--- config.mk ---
export PLATFORM = asap7
export DESIGN_NAME = vga_timing_ctrl
export DESIGN_NICKNAME = d
export VERILOG_FILES = /design/src/rtl/vga_timing_ctrl.sv
export SDC_FILE = /design/constraint.sdc
export NUM_CORES = 1
export LEC_CHECK = 0
export ABC_AREA = 1
export BUFFER_PORTS_ARGS = -buffer_cell BUFx2_ASAP7_75t_R
export CAP_MARGIN = 20
export CORE_ASPECT_RATIO = 1.4
export CORE_MARGIN = 2
export CORE_UTILIZATION = 50
export CORNER = BC
export DETAILED_ROUTE_END_ITERATION = 12
export GPL_TIMING_DRIVEN = 1
export PLACE_DENSITY = 0.76
export SYNTH_ARGS = -nofsm -noshare
export SYNTH_HDL_FRONTEND = slang
export SYNTH_SLANG_ARGS = --single-unit
export TNS_END_PERCENT = 10
--- constraint.sdc ---
# times in ps, capacitances in fF
create_clock -name clk -period 233 [get_ports clk]
set_clock_uncertainty 5 [all_clocks]
set_input_delay 34.95 -clock clk [delete_from_list [all_inputs] [get_ports clk]]
set_output_delay 34.95 -clock clk [all_outputs]
set_load 0.5 [all_outputs]
--- src/rtl/vga_timing_ctrl.sv ---
// vga_timing_ctrl: raster sequencer for the VGA pipeline.
// Divides clk down to the pixel rate, walks counter_x/counter_y over the full
// raster, and emits video_on/hsync/vsync delayed by PIPE_DELAY clk so they line
// up with the draw blocks. Also provides line/frame strobes and a frame counter.
module vga_timing_ctrl #(
    parameter int   CLK_DIV    = 4,
    parameter int   H_ACTIVE   = 640,
    parameter int   H_FP       = 16,
    parameter int   H_SYNC     = 96,
    parameter int   H_BP       = 48,
    parameter int   V_ACTIVE   = 480,
    parameter int   V_FP       = 10,
    parameter int   V_SYNC     = 2,
    parameter int   V_BP       = 33,
    parameter logic SYNC_POL   = 1'b0,
    parameter int   PIPE_DELAY = 2
) (
    input  logic       clk,
    input  logic       rst,
    input  logic       enable,
    output logic [9:0] counter_x,
    output logic [9:0] counter_y,
    output logic       pix_tick,
    output logic       video_on,
    output logic       hsync,
    output logic       vsync,
    output logic       line_start,
    output logic       frame_start,
    output logic [7:0] frame_count
);

    localparam int H_TOTAL = H_ACTIVE + H_FP + H_SYNC + H_BP;
    localparam int V_TOTAL = V_ACTIVE + V_FP + V_SYNC + V_BP;

    localparam logic [3:0] DIV_LAST = 4'(CLK_DIV - 1);
    localparam logic [9:0] H_LAST   = 10'(H_TOTAL - 1);
    localparam logic [9:0] V_LAST   = 10'(V_TOTAL - 1);
    localparam logic [9:0] H_ACT    = 10'(H_ACTIVE);
    localparam logic [9:0] V_ACT    = 10'(V_ACTIVE);
    localparam logic [9:0] HS_FIRST = 10'(H_ACTIVE + H_FP);
    localparam logic [9:0] HS_LAST  = 10'(H_ACTIVE + H_FP + H_SYNC - 1);
    localparam logic [9:0] VS_FIRST = 10'(V_ACTIVE + V_FP);
    localparam logic [9:0] VS_LAST  = 10'(V_ACTIVE + V_FP + V_SYNC - 1);

    // Parameter sanity: counters are 10 bits, divider 4 bits, delay line up to 7 deep.
    if (H_TOTAL > 1024) begin : g_bad_htotal
        $error("vga_timing_ctrl: H_TOTAL exceeds 1024");
    end
    if (V_TOTAL > 1024) begin : g_bad_vtotal
        $error("vga_timing_ctrl: V_TOTAL exceeds 1024");
    end
    if (CLK_DIV < 1 || CLK_DIV > 16) begin : g_bad_div
        $error("vga_timing_ctrl: CLK_DIV must be 1..16");
    end
    if (PIPE_DELAY < 0 || PIPE_DELAY > 7) begin : g_bad_pipe
        $error("vga_timing_ctrl: PIPE_DELAY must be 0..7");
    end

    logic [3:0] div_cnt_q, div_cnt_d;
    logic [9:0] x_q, x_d;
    logic [9:0] y_q, y_d;
    logic [7:0] fc_q, fc_d;
    logic       ls_q, ls_d;
    logic       fs_q, fs_d;

    logic       vis_raw, hs_raw, vs_raw;
    logic       hsync_raw, vsync_raw;

    // The raster advances on the last divider phase of an enabled cycle.
    assign pix_tick = enable && (div_cnt_q == DIV_LAST);

    // Next-state for divider, raster counters, strobes and frame counter.
    always_comb begin
        div_cnt_d = div_cnt_q;
        x_d       = x_q;
        y_d       = y_q;
        fc_d      = fc_q;
        ls_d      = 1'b0;
        fs_d      = 1'b0;
        if (enable) begin
            div_cnt_d = pix_tick ? 4'd0 : div_cnt_q + 4'd1;
        end
        if (pix_tick) begin
            if (x_q == H_LAST) begin
                x_d  = 10'd0;
                ls_d = 1'b1;
                if (y_q == V_LAST) begin
                    y_d  = 10'd0;
                    fs_d = 1'b1;
                    fc_d = fc_q + 8'd1;
                end else begin
                    y_d = y_q + 10'd1;
                end
            end else begin
                x_d = x_q + 10'd1;
            end
        end
    end

    // Raster state register; reset parks the raster at (0,0) with no strobes.
    always_ff @(posedge clk) begin
        if (rst) begin
            div_cnt_q <= 4'd0;
            x_q       <= 10'd0;
            y_q       <= 10'd0;
            fc_q      <= 8'd0;
            ls_q      <= 1'b0;
            fs_q      <= 1'b0;
        end else begin
            div_cnt_q <= div_cnt_d;
            x_q       <= x_d;
            y_q       <= y_d;
            fc_q      <= fc_d;
            ls_q      <= ls_d;
            fs_q      <= fs_d;
        end
    end

    assign counter_x   = x_q;
    assign counter_y   = y_q;
    assign line_start  = ls_q;
    assign frame_start = fs_q;
    assign frame_count = fc_q;

    // Undelayed raster decode from the registered counters.
    assign vis_raw   = (x_q < H_ACT) && (y_q < V_ACT);
    assign hs_raw    = (x_q >= HS_FIRST) && (x_q <= HS_LAST);
    assign vs_raw    = (y_q >= VS_FIRST) && (y_q <= VS_LAST);
    assign hsync_raw = hs_raw ? SYNC_POL : ~SYNC_POL;
    assign vsync_raw = vs_raw ? SYNC_POL : ~SYNC_POL;

    if (PIPE_DELAY == 0) begin : g_nodly
        assign video_on = vis_raw;
        assign hsync    = hsync_raw;
        assign vsync    = vsync_raw;
    end else begin : g_dly
        logic [PIPE_DELAY-1:0] vis_q;
        logic [PIPE_DELAY-1:0] hsy_q;
        logic [PIPE_DELAY-1:0] vsy_q;

        // Free-running delay line (every clk) so held raster values still drain through.
        always_ff @(posedge clk) begin
            if (rst) begin
                vis_q <= '0;
                hsy_q <= {PIPE_DELAY{~SYNC_POL}};
                vsy_q <= {PIPE_DELAY{~SYNC_POL}};
            end else begin
                vis_q[0] <= vis_raw;
                hsy_q[0] <= hsync_raw;
                vsy_q[0] <= vsync_raw;
                for (int i = 1; i < PIPE_DELAY; i++) begin
                    vis_q[i] <= vis_q[i-1];
                    hsy_q[i] <= hsy_q[i-1];
                    vsy_q[i] <= vsy_q[i-1];
                end
            end
        end

        assign video_on = vis_q[PIPE_DELAY-1];
        assign hsync    = hsy_q[PIPE_DELAY-1];
        assign vsync    = vsy_q[PIPE_DELAY-1];
    end

endmodule

==> out/metrics.yaml, run 1 <==
pin_count: 37
syn_avg_cell_area_um2: 0.123
drt_wl_total_um: 564
hold_viol_final: 0
coreArea_um2: 64.3
synth_nets: 272
port_buffers: 36
ant_nets: 0
dieArea_um2: 148
setup_viol: 0
cap_viol_max_count: 0
drive_gt1_share_pct: 27.6
synth_area_leader_cell: "DFFHQNx1"
critPathCaptureType: "flop"
fin_ws_ps: 31.9
worst-path-max-fanout: 11
cts_resized: 0
grt_max_degree: 23
outcome: "completed"
place_area_um2: 37.3
cts_setup_buffers: 0
cts_buffers: 5
synth_compound_area_share_pct: 16.1
yosysMostFrequentCell: "INVx1"
layout_min_cycle_time_ps: 201
numPlacedInstances: 370
first_pass_iters: 4
grt_setup_unrepaired: "no"
drv_slew: 0
fillers: 368
overflow: 0
insertedDiodeCount: 0
ys_ff_latch: 40
rows: 35
insertion_delay_ps: 41
hp-class: "in2reg"
vias: 2109
area_growth_syn_to_layout_pct: 16.4
grt_use_total_pct: 4.87
async_reset_ff_share_pct: 0
ys_top_cells_by_count: "INVx1, NAND2x1, DFFHQNx1"
p_leak_nw: 23.5
synth_comb_area_leader: "simple AND/OR/NAND/NOR gates"
fmax_mhz: 4970
gp_routability_congestion: 0.536
synth_ff_type: "DFFHQNx1"
postLayoutCellArea_um2: 38.4
drc_errors: 0
synthAdderAreaFrac_pct: 0
cts_sinks: 40
ys.warnings.count: 1
cts_hold_buf: 0
synthesis.area_um2: 33.0
cts_tree: "done"
synthXorXnorAreaFrac_pct: 4.37
tightest_slew_ps: 98.1
fin_cells: 378
synth_cells: 269
fin_tns_setup_ps: 0
power_density_mw_per_mm2: 12600
initial_core_util_pct: 51.3
fin_crit_sh_pct: 86.3
criticalPathCategory: "reg2reg"
grt_first_pass_wirelength_um: 946
grt_pass1_vias: 2079
multiInputGateArea_um2: 18.5
cts_root_buf: "BUFx2"
synth-simple-area-share_pct: 35.6
ir_worst_vdd_mv: 3.48
synthTopCellsByArea: "DFFHQNx1, NAND2x1, NOR2x1"
fp.dieH_um: 13.6
start_kind: "flop"
clk_pin_slew_ps: 28
drt_iter0_drc: 29
nNetsFinal: 310
cp.arrival_ps: 226
post-place-ws_ps: 37.8
post-dp-hpwl_um: 457
finalPower_mw: 0.486
slew_headroom_pct: 69.4
regArea_um2: 11.7
htreeDepth: 2
die_x_um: 10.9
routed_via_density: 5.58
synth_cell_types: 28
ys_seq_area_share_pct: 35.3
netlist.area_leader.share_pct: 35.3
required_ps: 257
wl_per_cell_um: 1.49
clock_path_buffers: 2
==> area by class of cell <==
| type | instances | share of cell area (%) |
|---|---|---|
| Timing Repair Buffer | 40 | 7.74 |
| Clock inverter | 1 | 0.190 |
| Tap cell | 70 | 5.31 |
| Clock buffer | 7 | 2.69 |
| Sequential cell | 40 | 30.4 |
| Multi-Input combinational cell | 173 | 48.2 |
| Inverter | 47 | 5.50 |
==> cell families after synthesis <==
| logic type | count (synthesis) |
|---|---|
| buf+inv | 56 |
| compound gates | 46 |
| simple gates | 118 |
| flops | 40 |
| xor+xnor | 9 |
==> final timing paths <==
| kind | start | endpoint | slack, ps | depth (start not counted) |
|---|---|---|---|---|
| setup / recovery | counter_y[4]$_SDFFE_PP0P_ | counter_y[0]$_SDFFE_PP0P_ | 32 | 9 |
| hold / removal | enable | div_cnt_q[1]$_SDFFE_PP0P_ | 12 | 3 |
| setup reg to reg | counter_y[4]$_SDFFE_PP0P_ | counter_y[0]$_SDFFE_PP0P_ | 32 | 9 |
| hold reg to reg | g_dly.hsy_q[0]$_SDFF_PP1_ | g_dly.hsy_q[1]$_SDFF_PP1_ | 26 | 1 |
==> flip-flops by register name, summed over array words and instances (netlist names) <==
| name | cells |
|---|---|
| div_cnt_q | 4 |
| g_dly.vsy_q | 2 |
| g_dly.vis_q | 2 |
| counter_y | 10 |
| g_dly.hsy_q | 2 |
| counter_x | 10 |
| frame_start | 1 |
| line_start | 1 |
| frame_count | 8 |
==> cell usage in the layout (no fill, tap or decap), drive strengths merged, types with 2 or more instances in the layout <==
cell type / n
AO21: 5
INV: 48
OAI21: 14
AND2: 9
AOI21: 18
NOR3: 2
AND4: 4
AOI211: 3
NOR2: 35
DFFHQN: 40
NAND2: 43
XOR2: 9
BUF: 47
AND3: 9
OR2: 2
OA21: 5
NAND3: 9
OR4: 2
==> worst max-delay path: stages, from the launching register on <==
cell and delay (ps):
DFFHQNx1 54, INVx2 17, NOR2x1 11, NAND2x1 14
INVx1 8, NAND2x1 15, BUFx3 28, AND2x2 19
NAND2x1 8, OAI21x1 6
==> layer usage <==
| layer | vias to the layer above | routed length [um] | share of wire [%] | global-route usage, % |
|---|---|---|---|---|
| M1 | 914 | - | - | - |
| M2 | 1110 | 217 | 38 | 9.25 |
| M3 | 65 | 290 | 51 | 10.7 |
| M4 | 20 | 40 | 7.1 | 2.23 |
| M5 | 0 | 16 | 2.8 | 1.38 |
| M6 | 0 | 0 | 0 | 0 |
| M7 | - | 0 | 0 | 0 |
==> where the power goes <==
part / switching, mW / total [mW] / internal [mW]
clock: 0.0918 / 0.210 / 0.118
combinational: 0.0106 / 0.0158 / 0.00520
sequential: 0.00182 / 0.260 / 0.258
==> per-stage QoR <==
stage | hold slack, ps | utilization [%]
after floorplan | 25.4 | -
after global placement | 25.8 | 58.0
after detailed placement | 25.6 | 58.0
after CTS | 11.2 | 59.8
after global routing | 9.97 | 59.8
final | 11.7 | 59.8
Power figures use the tool's default switching activity.
==> run 2, diff against run 1 <==
- ABC_AREA: 1 -> unset
- CORE_UTILIZATION: 50 -> 55
- PLACE_DENSITY: 0.76 -> 0.82
- clock period: 233 -> 228 ps (I/O delays scaled with it)
==> out/metrics.yaml, run 2 <==
drt_iter0_drc: 32  # +10%
cpPeakStageDelay_ps: 58  # +4 ps
cp.arrival_ps: 240  # +14 ps
layout_common_cells: "BUFx2, DFFHQNx1, INVx1"
drc_errors: 0  # unchanged
hold_viol_final: 0  # unchanged
synthesis.area_um2: 28.2  # -15%
criticalPathCategory: "reg2reg"
worst-path-max-fanout: 16  # +5
fp.dieH_um: 12.5  # -8.4%
wl_per_cell_um: 1.65  # +11%
vias: 2030  # -3.7%
grt_pass1_vias: 1990  # -4.3%
syn_avg_cell_area_um2: 0.127  # +3.4%
place_area_um2: 32.9  # -12%
synth_cells: 222  # -17%
grt_setup_unrepaired: "no"
nNetsFinal: 273  # -12%
insertedDiodeCount: 0  # unchanged
synthTopCellsByArea: "DFFHQNx1, XNOR2x2, INVx1"
power.share.switching_pct: 24.4  # +3.0 points
layout_commonest_cell: "BUFx2"
cts_root_buf: "BUFx2"
hold_slack_ps: 8.44  # -3.24 ps
cts_tree: "done"
area_growth_syn_to_layout_pct: 18.6
p_sw_mw: 0.0987  # -5.3%
drt_wl_total_um: 545  # -3.4%
cts_hold_buf: 0  # unchanged
synth_area_leader_cell: "DFFHQNx1"
power_density_mw_per_mm2: 12100  # -4.3%
ant_nets: 0  # unchanged
ys_top_cells_by_count: "DFFHQNx1, INVx1, AND3x1"
cts_sinks: 40  # unchanged
yosysMostFrequentCell: "DFFHQNx1"
netlist.area_leader.share_pct: 41.4  # +6.1 points
first_pass_iters: 2  # -2
gp_routability_congestion: 0.534  # -0.41%
post-place-ws_ps: 9.69  # -28.1 ps
ys.warnings.count: 1  # unchanged
fin_ws_ps: 15.1  # -16.8 ps
power_frac_comb_pct: 3.7  # +0.4 points
crit_chain: "NAND2x1 > OR5x2 > OR5x1 > OAI21x1 > AND3x2"
intPower_mw: 0.306  # -20%
seqPwrFrac_pct: 65.8  # +12 points
layout_min_cycle_time_ps: 213  # +11.8 ps
critPathCaptureType: "flop"
required_ps: 255  # -3 ps
outcome: "completed"
cts_setup_buffers: 0  # unchanged
routed_via_density: 6.15  # +10%
drv_slew: 0  # unchanged
slew_headroom_pct: 81.6  # +12 points
grt_max_degree: 27  # +17%
start_kind: "flop"
pin_count: 37  # unchanged
synth_nets: 225  # -17%
insertion_delay_ps: 39  # about the same
p_leak_nw: 21.9  # -7.0%
post-dp-hpwl_um: 430  # -5.9%
synth_ff_type: "DFFHQNx1"
setup_viol: 0  # unchanged
dieArea_um2: 125  # -15%
clk_pin_slew_ps: 27  # about the same
grt_use_total_pct: 5.62  # +0.75 points
synth_cell_types: 30  # +7.1%
ir_worst_vdd_mv: 3.52  # +1.2%
fin_crit_sh_pct: 93.4  # +7.1 points
port_buffers: 36  # unchanged
grt_first_pass_wirelength_um: 911  # -3.7%
clock_path_buffers: 2  # unchanged
fin_tns_setup_ps: 0  # unchanged
die_x_um: 10.0  # -7.5%
ys_ff_latch: 40  # unchanged
rows: 30  # -14%
crit_slowest_cell: "OR5x2"
hp-class: "in2reg"
fmax_mhz: 4700  # -5.5%
coreArea_um2: 48.6  # -24%
pwr-share-clk_pct: 30.5  # -13 points
drive_gt1_share_pct: 38.9  # +11 points
cap_viol_max_count: 0  # unchanged
cts_resized: 0  # unchanged
initial_core_util_pct: 58.0  # +6.7 points
overflow: 0  # unchanged
postLayoutCellArea_um2: 33.4  # -13%
cts_buffers: 5  # unchanged
htreeDepth: 2  # unchanged
ys_seq_area_share_pct: 41.4  # +6.1 points
tightest_slew_ps: 58.7  # -39.3 ps
async_reset_ff_share_pct: 0  # unchanged
## run 2: cell types whose count changed after synthesis, moves of 7 or more
cell | before | now
XOR2x2 | 9 | 0
NAND2x1 | 41 | 11
OR4x1 | 2 | 9
AOI21x1 | 18 | 4
NOR2x1 | 31 | 9
OR3x1 | 1 | 11
AND3x1 | 9 | 17
XNOR2x2 | 0 | 11
OAI21x1 | 14 | 5
NAND3x1 | 8 | 0
## run 2: area by class of cell
type | count | area, um2
fill | 288 | 15.1
multi-input combinational | 136 | 14.1
sequential | 40 | 11.7
timing repair buffer | 47 | 3.59
inverter | 40 | 1.76
tap | 60 | 1.75
clock buffer | 5 | 0.365
clock inverter | 2 | 0.146
## run 2: metal layers
metal  track usage [%]  routed length (um)  up-vias
M5                1.51                  17        0
M2                10.3                 185     1055
M7                   0                   0        -
M3                12.9                 301       99
M6                   0                   0        0
M4                2.22                  40       28
M1                   -                   -      848
## run 2: worst max-delay path, delay by kind of cell, from the launching register on
family,cells,cell delay [ps]
compound gates,1,12
flops,1,47
simple gates,4,137
## run 2: logic make-up (layout without fill, tap and decap cells)
logic type	count (synthesis)	count (layout)	share of synthesized area (%)
XOR/XNOR	11	11	6.26
buffers and inverters	46	94	8.39
AND/OR/NAND/NOR	103	103	35.6
AO/OA/AOI/OAI	22	22	8.39
flip-flops	40	40	41.4
## run 2: power by group through the flow
| stage | Sequential (mW) | Clock (mW) | Combinational (mW) |
|---|---|---|---|
| 6_report | 0.266 | 0.123 | 0.0148 |
| 5_1_grt | 0.267 | 0.134 | 0.0155 |
| 3_5_place_dp | 0.277 | 0 | 0.0148 |
| 2_1_floorplan | 0.277 | 0 | 0.0122 |
| 4_1_cts | 0.266 | 0.124 | 0.0149 |
| 3_3_place_gp | 0.277 | 0 | 0.0147 |
## run 2: final timing paths
check | slack, ps | from | end | cells after the start
setup / recovery | 15 | div_cnt_q[2]$_SDFFE_PP0P_ | counter_y[4]$_SDFFE_PP0P_ | 5
hold / removal | 8 | rst | g_dly.vis_q[1]$_SDFF_PP0_ | 2
setup reg to reg | 15 | div_cnt_q[2]$_SDFFE_PP0P_ | counter_y[4]$_SDFFE_PP0P_ | 5
hold reg to reg | 26 | g_dly.hsy_q[0]$_SDFF_PP1_ | g_dly.hsy_q[1]$_SDFF_PP1_ | 1
## run 2: stage by stage
step                      std cells  total power, mW  util (%)
after floorplan                 222            0.289         -
after global placement          323            0.292      67.8
after detailed placement        323            0.292      67.8
after CTS                       330            0.405      68.8
after global routing            330            0.416      68.8
final                           330            0.404      68.8
==> run 3, diff against run 2 <==
- CORE_UTILIZATION: 55 -> 35
- PLACE_DENSITY: 0.82 -> 0.59
==> out/metrics.yaml, run 3 (synthesized netlist as in run 2, its figures left out) <==
drv_slew: 0  # unchanged
worst-path-max-fanout: 16  # unchanged
critPathCaptureType: "flop"
pin_count: 37  # unchanged
slew_headroom_pct: 84.8  # +3.2 points
grt_setup_unrepaired: "no"
nNetsFinal: 277  # +1.5%
coreArea_um2: 77.0  # +59%
drive_gt1_share_pct: 39.8  # +0.89 points
die_x_um: 11.6  # +15%
grt_first_pass_wirelength_um: 938  # +3.0%
cts_hold_buf: 0  # unchanged
ir_worst_vdd_mv: 2.95  # -16%
clk_pin_slew_ps: 26  # about the same
fin_crit_sh_pct: 92.1  # -1.3 points
cp.arrival_ps: 237  # -3 ps
drc_errors: 0  # unchanged
outcome: "completed"
cap_viol_max_count: 0  # unchanged
grt_pass1_vias: 1934  # -2.8%
wl_per_cell_um: 1.68  # +1.6%
layout_common_cells: "BUFx2, DFFHQNx1, INVx1"
worst-r2r-cell-count: 5  # unchanged
fp.dieH_um: 14.6  # +17%
drt_wl_total_um: 587  # +7.7%
ant_nets: 0  # unchanged
htreeDepth: 2  # unchanged
tightest_slew_ps: 48.6  # -10.2 ps
hp-class: "in2reg"
cts_buffers: 5  # unchanged
dr_wl_m4_um: 41  # +2.5%
numPlacedInstances: 343  # +6.2%
cts_tree: "done"
reg2reg_to: "counter_y[4]$_SDFFE_PP0P_"
clock_path_buffers: 2  # unchanged
area_growth_syn_to_layout_pct: 22.0
power_density_mw_per_mm2: 12200  # +0.44%
dieArea_um2: 169  # +35%
wl_m2_um: 209  # +13%
cts_setup_buffers: 0  # unchanged
hold_viol_final: 0  # unchanged
min_from: "rst"
insertedDiodeCount: 0  # unchanged
routed_via_density: 5.89  # -4.2%
criticalPathCategory: "reg2reg"
vias: 2063  # +1.6%
fin_cells: 350  # +6.1%
required_ps: 255  # about the same
gp_routability_congestion: 0.554  # +3.8%
insertion_delay_ps: 39  # about the same
grt_use_total_pct: 4.31  # -1.3 points
first_pass_iters: 2  # unchanged
cts_sinks: 40  # unchanged
overflow: 0  # unchanged
crit_chain: "NAND2x1 > OR5x2 > OR5x1 > OAI21x1 > AND3x2"
port_buffers: 36  # unchanged
rows: 38  # +27%
p_leak_nw: 22.7  # +3.5%
drt_iter0_drc: 63  # +97%
post-dp-hpwl_um: 462  # +7.4%
layout_commonest_cell: "BUFx2"
min_to: "g_dly.vis_q[1]$_SDFF_PP0_"
fin_tns_setup_ps: 0  # unchanged
layout_min_cycle_time_ps: 210  # -2.94 ps
r2r_slack_ps: 18  # +3 ps
crit_slowest_cell: "OR5x2"
start_kind: "flop"
cpPeakStageDelay_ps: 58  # about the same
cts_root_buf: "BUFx2"
whs_path_depth: 2  # unchanged
setup_viol: 0  # unchanged
fmax_mhz: 4760  # +1.4%
r2r-start: "div_cnt_q[3]$_SDFFE_PP0P_"
wl_m3_um: 316  # +5.0%
initial_core_util_pct: 36.6  # -21 points
cts_resized: 0  # unchanged
grt_max_degree: 24  # -11%
-- run 3: changes by cell type in the layout (fill, tap and decap cells not counted), sizes merged --
cell,previous run,this run
BUF,52,58
INV,42,40
-- run 3: per-stage QoR --
step | power (mW) | hold slack [ps] | utilization [%] | instance area [um2] | worst slack [ps]
after floorplan | 0.289 | 25.4 | - | 28.2 | 19.0
after global placement | 0.292 | 25.9 | 43.9 | 33.8 | 11.5
after detailed placement | 0.292 | 26.0 | 43.9 | 33.8 | 10.7
after CTS | 0.421 | 8.78 | 44.6 | 34.4 | 19.1
after global routing | 0.428 | 8.80 | 44.6 | 34.4 | 12.4
final | 0.418 | 9.91 | 44.6 | 34.4 | 18.0
-- run 3: area by class of cell --
type	count	area, um2
clock buffers	7	0.598
fillers	420	42.6
inverters	40	1.76
multi-input cells	136	14.1
flip-flops and latches	40	11.7
well taps	76	2.22
repair buffers	51	3.99
-- run 3: layer usage --
layer  track usage, %  share of wire (%)  up-vias
M7                  0                  0        -
M6                  0                  0        0
M5               1.76                3.2        0
M4               1.29                7.0       29
M3               9.58                 54       98
M2               8.19                 36     1080
M1                  -                  -      856
-- run 3: worst max path at each step --
stage	from	endpoint	slack, ps	cells past startpoint
floorplan	div_cnt_q[2]$_SDFFE_PP0P_	frame_count[7]$_SDFFE_PP0P_	19	6
global placement	enable	counter_y[4]$_SDFFE_PP0P_	11	6
detailed placement	enable	counter_y[4]$_SDFFE_PP0P_	11	6
CTS	div_cnt_q[3]$_SDFFE_PP0P_	counter_y[4]$_SDFFE_PP0P_	19	5
global route	counter_x[2]$_SDFFE_PP0P_	frame_count[0]$_SDFFE_PP0P_	12	6
finish	div_cnt_q[3]$_SDFFE_PP0P_	counter_y[4]$_SDFFE_PP0P_	18	5
-- run 3: power breakdown --
| part | switching (mW) | internal, mW | leakage (nW) |
|---|---|---|---|
| Clock | 0.0856 | 0.0508 | 0.391 |
| Sequential | 0.00155 | 0.264 | 6.41 |
| Combinational | 0.00876 | 0.00656 | 15.9 |
| Total | 0.0959 | 0.322 | 22.7 |
-- run 3: critical path: cells and delay by family, from the launching register on --
kind / cells / cell delay, ps
AO/OA/AOI/OAI: 1 / 12
flip-flops: 1 / 46
AND/OR/NAND/NOR: 4 / 136
